### src/rtl/clk_div_pkg.sv
// Shared definitions for the clock-enable scheduler: FSM encoding,
// default ratio width and requester indices.
package clk_div_pkg;

    localparam int CLK_DIV_W = 8;

    localparam int REQ0 = 0;
    localparam int REQ1 = 1;

    typedef enum logic {
        ST_IDLE = 1'b0,
        ST_PEND = 1'b1
    } state_e;

endpackage

### src/rtl/clk_div_sched_rr_arb2.sv
// Two-way round-robin arbiter; the pointer selects the winner only on a tie.
module rr_arb2
    import clk_div_pkg::*;
(
    input  logic [1:0] valid,
    input  logic       ptr,
    output logic [1:0] grant
);

    always_comb begin
        grant = valid;
        if (valid == 2'b11) begin
            grant = ptr ? 2'b10 : 2'b01;
        end
    end

endmodule

### src/rtl/clk_div_sched.sv
// Synchronous clock-enable divider with a runtime ratio that two requesters
// can change; new ratios take effect only at an enable-period boundary.
module clk_div_sched
    import clk_div_pkg::*;
#(
    parameter int DIV_W       = CLK_DIV_W,
    parameter int DEFAULT_DIV = 4
) (
    input  logic             clk,
    input  logic             reset,
    input  logic             req0_valid,
    input  logic [DIV_W-1:0] req0_div,
    output logic             req0_ready,
    input  logic             req1_valid,
    input  logic [DIV_W-1:0] req1_div,
    output logic             req1_ready,
    input  logic             stop,
    output logic             clk_en,
    output logic [DIV_W-1:0] cur_div,
    output logic             busy,
    output logic             change_done
);

    localparam logic [DIV_W-1:0] DEF_DIV = DIV_W'(DEFAULT_DIV);
    localparam logic [DIV_W-1:0] ONE     = DIV_W'(1);

    state_e           state_q, state_d;
    logic [DIV_W-1:0] cnt_q, cnt_d;
    logic [DIV_W-1:0] cur_div_q, cur_div_d;
    logic [DIV_W-1:0] pend_div_q, pend_div_d;
    logic             rr_ptr_q, rr_ptr_d;
    logic             change_done_q, change_done_d;
    logic [1:0]       grant;
    logic [DIV_W-1:0] grant_div;

    rr_arb2 u_arb (
        .valid ({req1_valid, req0_valid}),
        .ptr   (rr_ptr_q),
        .grant (grant)
    );

    // cur_div is never zero, so N-1 cannot wrap.
    assign clk_en      = !reset && !stop && (cnt_q == cur_div_q - ONE);
    assign cur_div     = cur_div_q;
    assign busy        = (state_q == ST_PEND);
    assign change_done = change_done_q;
    assign grant_div   = grant[REQ1] ? req1_div : req0_div;

    always_comb begin
        state_d       = state_q;
        cnt_d         = cnt_q;
        cur_div_d     = cur_div_q;
        pend_div_d    = pend_div_q;
        rr_ptr_d      = rr_ptr_q;
        change_done_d = 1'b0;
        req0_ready    = 1'b0;
        req1_ready    = 1'b0;

        if (!stop) begin
            cnt_d = clk_en ? '0 : cnt_q + ONE;
        end

        case (state_q)
            ST_IDLE: begin
                if (!reset && (grant != 2'b00)) begin
                    req0_ready = grant[REQ0];
                    req1_ready = grant[REQ1];
                    pend_div_d = (grant_div == '0) ? ONE : grant_div;
                    rr_ptr_d   = grant[REQ0];
                    state_d    = ST_PEND;
                end
            end
            ST_PEND: begin
                if (clk_en) begin
                    cur_div_d     = pend_div_q;
                    cnt_d         = '0;
                    change_done_d = 1'b1;
                    state_d       = ST_IDLE;
                end
            end
            default: state_d = ST_IDLE;
        endcase
    end

    always_ff @(posedge clk or posedge reset) begin
        if (reset) begin
            state_q       <= ST_IDLE;
            cnt_q         <= '0;
            cur_div_q     <= DEF_DIV;
            pend_div_q    <= '0;
            rr_ptr_q      <= 1'b0;
            change_done_q <= 1'b0;
        end else begin
            state_q       <= state_d;
            cnt_q         <= cnt_d;
            cur_div_q     <= cur_div_d;
            pend_div_q    <= pend_div_d;
            rr_ptr_q      <= rr_ptr_d;
            change_done_q <= change_done_d;
        end
    end

endmodule

### config.mk
export PLATFORM = asap7
export DESIGN_NAME = clk_div_sched
export DESIGN_NICKNAME = d
export VERILOG_FILES = /design/src/rtl/clk_div_pkg.sv /design/src/rtl/clk_div_sched_rr_arb2.sv /design/src/rtl/clk_div_sched.sv
export SDC_FILE = /design/constraint.sdc
export NUM_CORES = 1
export LEC_CHECK = 0
export ABC_AREA = 1
export BUFFER_PORTS_ARGS = -buffer_cell BUFx2_ASAP7_75t_R
export CAP_MARGIN = 30
export CORE_AREA = 2 2 11 12.1
export CORNER = BC
export DETAILED_ROUTE_END_ITERATION = 10
export DIE_AREA = 0 0 13 14.1
export PLACE_DENSITY = 0.51
export SETUP_SLACK_MARGIN = 20.0
export SLEW_MARGIN = 20
export SYNTH_ARGS = -nofsm -noshare
export SYNTH_HDL_FRONTEND = slang
export SYNTH_SLANG_ARGS = --single-unit
### constraint.sdc
# times in ps, capacitances in fF
create_clock -name clk -period 640 [get_ports clk]
set_input_delay 96 -clock clk [delete_from_list [all_inputs] [get_ports clk]]
set_output_delay 96 -clock clk [all_outputs]
set_load 0.5 [all_outputs]
==> run summary, run 1 <==
### Worst hold path
• flip-flop to flip-flop — Tightest Hold Check Type
• 2 — number of cells traversed by the worst hold path
• rr_ptr_q — critical hold path startpoint

### Synth
• 34.1% — Seq/Total Area, Yosys
• 207 — post-synthesis cell count
• INVx1_ASAP7_75t_R — most frequent cell after synthesis
• 1 — number of warnings printed during yosys synthesis
• DFFASRHQNx1_ASAP7_75t_R (34%), NAND3x2_ASAP7_75t_R (7.8%), OAI21x1_ASAP7_75t_R (7.4%) — top area cells in the synthesized netlist
• 30.0 um^2 — post-synthesis instance area
• 31 — count of different cell masters after synthesis
• 0.145 um^2 — Post-Syn Area per Cell
• 27 — number of register bits inferred by synthesis
• 34.1% — portion of synthesized cell area occupied by the leading cell type
• DFFASRHQNx1_ASAP7_75t_R — dominant cell type by area after synthesis
• 100% — share of synthesized registers carrying an async set or reset
• DFFASRHQNx1_ASAP7_75t_R — commonest register cell after synthesis
• INVx1_ASAP7_75t_R (32), DFFASRHQNx1_ASAP7_75t_R (27), OAI21x1_ASAP7_75t_R (19) — most common library cells after synthesis

### Setup path
• flip-flop to output pin — kind of critical path
• 7 — cells on worst reg2reg path
• 294 ps — arrival time worst endpoint
• busy — CP Launch Point
• flip-flop — startpoint kind of the worst setup timing path
• 12 — worst-path maximum fanout
• busy — worst reg2reg path startpoint
• output pin — type of destination of the critical path
• 544 ps — data required time at the worst endpoint

### Routing
• M5 — highest routed metal layer
• 195 um — M2 WL
• 0 — count of antenna-violating nets left after detailed routing
• 1.53 um — detail-routed net length per standard cell
• 8 — Iteration-0 DRC Markers
• 1723 — via count
• 0 — number of remaining DRC errors
• 513 um — sum of routed wire length over all layers
• 42 um — M4 WL
• 5.13 — number of vias per cell
• 260 um — total M3 wirelength after detailed routing
• 3 — detailed-router iteration count before antenna repair

### Clock tree
• 2 — maximum buffer depth of the clock tree
• 0 — # hold bufs at CTS
• 27 — clock sink count
• BUFx2_ASAP7_75t_R — CTS Root Cell
• built — TritonCTS clock tree
• 1 — # H-tree levels
• 0 — setup repair bufs after CTS
• 0 — Resized Gates After CTS
• 3 — CTS Buf Count
• 33 ps — clock transition at the registers of the reported paths
• 39 ps — clock latency reported for the late side of the worst-skew pair

### Placement
• 33 — IO Port Bufs
• 34.8 um^2 — instance area after placement
• 0.515 — routability cong.
• 432 um — HPWL after detailed placement

### Final layout
• 286 — Final #Nets
• 0 — count of antenna diodes in the layout
• 16.8% — Area growth syn-to-layout
• 35.1 um^2 — area of all placed cells without fillers
• 40.5% — core utilization of the finished layout
• 35.2% — fraction of final layout cells with drive strength greater than 1

### Floorplan
• 36 — Cell Rows
• 14.1 um — chip height
• 86.6 um^2 — placeable core region
• 13 um — horizontal die dimension
• 183 um^2 — Die Footprint
• 34 — number of top-level design ports
• 34.7% — starting utilization of the core area

### Power
• 18.4 nW — cell leakage power
• 2.83 mV — VDD IR-drop max
• 12800 nW/um^2 — power per unit of standard cell area

### Global routing
• 0 — global-route congestion overflow total
• 28 — largest net degree at the start of global routing
• 848 um — first-pass GRT wire length
• 3.62% — overall fraction of global-route tracks in use
• 1705 — number of global-route vias before repair

### STA
• 170 ps — slew at the pin closest to its max-slew limit
• 0 ps — setup TNS
• 390 ps — minimum clock period
• 46.8% — Relative slew margins
• 0 — number of max-slew violations in the final report
• 0 — number of setup violations in the final report
• 2.57 GHz — max frequency
• 60.9% — Final period util
• 4.66 ps — setup skew after layout
• 0 — number of hold violations in the final report
• false — unrepaired setup endpoints after global routing

### Outcome
• finished, final reports clean — outcome

### Job
• 0 — max capacitance violation total

power breakdown:
part / internal, mW / total (mW) / switching (mW) / leakage (nW)
sequential: 0.0965 / 0.123 / 0.0263 / 3.04
clock: 0.00844 / 0.0276 / 0.0192 / 0.174
combinational: 0.121 / 0.298 / 0.176 / 15.1
layout make-up:
type | count | area, um^2
sequential | 27 | 10.2
multi-input combinational | 134 | 17.0
tie | 27 | 1.18
fill | 479 | 51.5
clock buffer | 4 | 0.292
inverter | 39 | 1.87
timing repair buffer | 33 | 2.41
tap | 72 | 2.10
flip-flops by register name (all words and copies together) (netlist names):
name	flops
cur_div	8
cnt_q	8
rr_ptr_q	1
change_done	1
pend_div_q	8
busy	1
layout by cell type (no fill, tap or decap):
cell	n
OR2x2_ASAP7_75t_R	1
DFFASRHQNx1_ASAP7_75t_R	27
INVx4_ASAP7_75t_R	1
BUFx2_ASAP7_75t_R	37
AND2x2_ASAP7_75t_R	9
OA21x2_ASAP7_75t_R	1
AO21x1_ASAP7_75t_R	14
AOI21x1_ASAP7_75t_R	5
NOR3x1_ASAP7_75t_R	1
NAND2x2_ASAP7_75t_R	9
AO21x2_ASAP7_75t_R	1
INVx2_ASAP7_75t_R	4
NOR3x2_ASAP7_75t_R	1
NAND3x2_ASAP7_75t_R	8
OAI21x1_ASAP7_75t_R	19
AND3x4_ASAP7_75t_R	3
TIEHIx1_ASAP7_75t_R	27
INVx3_ASAP7_75t_R	2
AND3x1_ASAP7_75t_R	2
NAND2x1_ASAP7_75t_R	16
NOR2x2_ASAP7_75t_R	7
XNOR2x2_ASAP7_75t_R	4
NAND3x1_ASAP7_75t_R	6
XOR2x1_ASAP7_75t_R	3
OR5x1_ASAP7_75t_R	1
XOR2x2_ASAP7_75t_R	5
NOR2x1_ASAP7_75t_R	18
INVx1_ASAP7_75t_R	32
worst max-delay path, cell delays in order (launching register included):
cell	delay, ps
DFFASRHQNx1_ASAP7_75t_R	78
INVx1_ASAP7_75t_R	85
NOR2x1_ASAP7_75t_R	24
OA21x2_ASAP7_75t_R	30
AND2x2_ASAP7_75t_R	23
BUFx2_ASAP7_75t_R	14
per-layer routing:
layer	vias to the layer above	global-route usage, %
M1	712	-
M2	945	7.40
M3	53	7.39
M4	13	1.60
M5	0	1.25
M6	0	0
M7	-	0
path summary, 6_finish.rpt:
check,end,slack (ps)
max in group asynchronous,cur_div[2],478
min,rr_ptr_q,51
min reg2reg,rr_ptr_q,51
min in group asynchronous,pend_div_q[1],99
max reg2reg,pend_div_q[0],351
max,req0_ready,250
through the flow:
| stage | hold slack [ps] | setup slack, ps | std cells | power (mW) |
|---|---|---|---|---|
| after floorplan | 48.4 | 362 | 233 | 0.401 |
| after global placement | 50.3 | 299 | 332 | 0.424 |
| after detailed placement | 49.6 | 295 | 332 | 0.426 |
| after CTS | 51.5 | 248 | 336 | 0.453 |
| after global routing | 53.2 | 237 | 336 | 0.468 |
| final | 51.4 | 250 | 336 | 0.448 |
cell families (layout without fill, tap and decap cells):
kind of cell	after synthesis	after routing	synth area share, %
buffers and inverters	45	76	9.12
xor gates and xnor gates	12	12	6.55
other	1	27	0.146
AOI/OAI and AO/OA	40	40	14.1
and+or+nand+nor	82	82	36.1
DFF	27	27	34.1
No activity file was read; power rests on OpenSTA's default activity.
==> inputs of run 2 (changes only) <==
==> constraint.sdc (replaced) <==
# times in ps, capacitances in fF
create_clock -name clk -period 380 [get_ports clk]
set_input_delay 57 -clock clk [delete_from_list [all_inputs] [get_ports clk]]
set_output_delay 57 -clock clk [all_outputs]
set_load 0.5 [all_outputs]
==> run 2 against run 1 <==
  * Sequential cell count stayed put
  * Register-to-register slack worse by 230 ps
  * Via count down 2.3%
  * Routed wire length is 5.3% lower
  * Global-route usage fell by 0.13 points
  * Clock skew hardly changed
  * Non-clock buffer count increased by 3
  * Critical endpoint is now clk_en
==> run summary, run 2 (synthesized netlist as in run 1, its figures left out) <==
### Setup path
• flip-flop — startpoint kind of the worst setup timing path
• DFFASRHQNx1_ASAP7_75t_R — CP max-delay cell
• 62 ps — biggest cell delay along the critical path, -23 ps
• flip-flop to output pin — kind of critical path
• cur_div[0] — CP Launch Point
• output pin — type of destination of the critical path
• 247 ps — arrival time worst endpoint, -47 ps
• cur_div[4] — end of the worst register-to-register path
• cur_div[0] — worst reg2reg path startpoint
• NAND2x2, NOR3x1, XOR2x1, XOR2x2, NOR2x1, AND3x1, BUFx2 — cell chain of the critical path
• 9 — cells on worst reg2reg path, +2
• 323 ps — data required time at the worst endpoint, -221 ps
• 5 — worst-path maximum fanout, -7
• 124 ps — setup slack on the worst flop-to-flop path, -227 ps

### Routing
• 4.97 — number of vias per cell, -3.1%
• 1684 — via count, -2.3%
• 0 — number of remaining DRC errors, unchanged
• 1.43 um — detail-routed net length per standard cell, -6.1%
• 486 um — sum of routed wire length over all layers, -5.3%
• 26 — Iteration-0 DRC Markers, +18
• 0 — count of antenna-violating nets left after detailed routing, unchanged
• 2 — detailed-router iteration count before antenna repair, -1

### Job
• 0 — max capacitance violation total, unchanged

### Final layout
• 36.0% — fraction of final layout cells with drive strength greater than 1, +0.73 points
• 503 — fill cell instance count of the final layout, +5.0%
• 35.5 um^2 — area of all placed cells without fillers, +1.2%
• 339 — final instance count without filler cells, +0.89%
• BUFx2_ASAP7_75t_R (36), INVx1_ASAP7_75t_R (32), DFFASRHQNx1_ASAP7_75t_R (27), TIEHIx1_ASAP7_75t_R (27), OAI21x1_ASAP7_75t_R (19) — leading cell types in the layout, fill and taps excluded
• 0 — count of antenna diodes in the layout, unchanged
• BUFx2_ASAP7_75t_R — most common cell after layout, fill and taps aside
• 18.2% — Area growth syn-to-layout
• 289 — Final #Nets, +1.0%

### STA
• 0 — number of hold violations in the final report, unchanged
• 0 — number of max-slew violations in the final report, unchanged
• false — unrepaired setup endpoints after global routing
• 70.4% — Relative slew margins, +24 points
• 3.29 GHz — max frequency
• 94.6 ps — slew at the pin closest to its max-slew limit, -75.7 ps
• 304 ps — minimum clock period
• 80.0% — Final period util
• 0 ps — setup TNS, unchanged
• 4.70 ps — setup skew after layout, +0.0423 ps
• 0 — number of setup violations in the final report, unchanged

### Placement
• 0.529 — routability cong., +2.6%
• 35.1 um^2 — instance area after placement, +0.75%
• 335 — count of placed standard cells including taps, +0.90%
• 33 — IO Port Bufs, unchanged
• 416 um — HPWL after detailed placement, -3.8%

### Floorplan
• 86.6 um^2 — placeable core region, unchanged
• 183 um^2 — Die Footprint, unchanged
• 13 um — horizontal die dimension, unchanged
• 36 — Cell Rows, unchanged
• 34.7% — starting utilization of the core area, unchanged
• 14.1 um — chip height, unchanged
• 34 — number of top-level design ports, unchanged

### Power
• 18.8 nW — cell leakage power, +2.6%
• 21700 nW/um^2 — power per unit of standard cell area, +70%
• 3.67 mV — VDD IR-drop max, +30%

### Clock tree
• 27 — clock sink count, unchanged
• 1 — # H-tree levels, unchanged
• 0 — # hold bufs at CTS, unchanged
• 33 ps — clock transition at the registers of the reported paths, about the same
• 3 — CTS Buf Count, unchanged
• 0 — Resized Gates After CTS, unchanged
• built — TritonCTS clock tree
• BUFx2_ASAP7_75t_R — CTS Root Cell
• 0 — setup repair bufs after CTS, unchanged
• 2 — maximum buffer depth of the clock tree, unchanged
• 39 ps — clock latency reported for the late side of the worst-skew pair, about the same

### Outcome
• finished, final reports clean — outcome

### Worst hold path
• input pin to async pin — Tightest Hold Check Type

### Global routing
• 829 um — first-pass GRT wire length, -2.2%
• 1730 — number of global-route vias before repair, +1.5%
• 3.50% — overall fraction of global-route tracks in use, -0.13 points
• 0 — global-route congestion overflow total, unchanged
• 27 — largest net degree at the start of global routing, -3.6%

[run 2: final cells by class]
type	count	area, um^2	area share [%]
Tie cell	27	1.18	3.32
Timing Repair Buffer	36	2.67	7.51
Tap cell	72	2.10	5.91
Sequential cell	27	10.2	28.8
Clock buffer	4	0.452	1.27
Multi-Input combinational cell	134	17.0	47.9
Inverter	39	1.87	5.25
[run 2: worst max path at each step]
stage,to,slack (ps),cells after the start
after floorplan,clk_en,143,6
after global placement,clk_en,122,7
after detailed placement,clk_en,121,7
after CTS,clk_en,74,7
after global routing,clk_en,64,7
final,clk_en,76,7
[run 2: stage by stage]
step | hold WS [ps] | setup WS, ps | util (%) | power (mW)
after floorplan | 48.4 | 143 | - | 0.675
after global placement | 50.3 | 122 | 40.5 | 0.717
after detailed placement | 50.0 | 121 | 40.5 | 0.720
after CTS | 16.0 | 73.5 | 41.0 | 0.781
after global routing | 16.5 | 64.4 | 41.0 | 0.806
final | 17.3 | 76.1 | 41.0 | 0.772
[run 2: critical path: cells and delay by family, from the launching register on]
family / cells / cell delay (ps)
XOR/XNOR: 2 / 51
buffers and inverters: 1 / 14
flip-flops: 1 / 62
AND/OR/NAND/NOR: 4 / 81
[run 2: layer usage]
layer	wire length, um	track usage [%]	up-vias
M4	38	1.54	12
M6	0	0	0
M5	12	1.16	0
M3	237	7.07	44
M1	-	-	718
M7	0	0	-
M2	197	7.26	910
[run 2: power by group]
part / leakage, nW / total, mW / internal (mW) / switching [mW]
Sequential: 3.04 / 0.200 / 0.162 / 0.0372
Combinational: 15.4 / 0.511 / 0.208 / 0.303
Clock: 0.359 / 0.0619 / 0.0288 / 0.0331
Total: 18.8 / 0.772 / 0.399 / 0.373
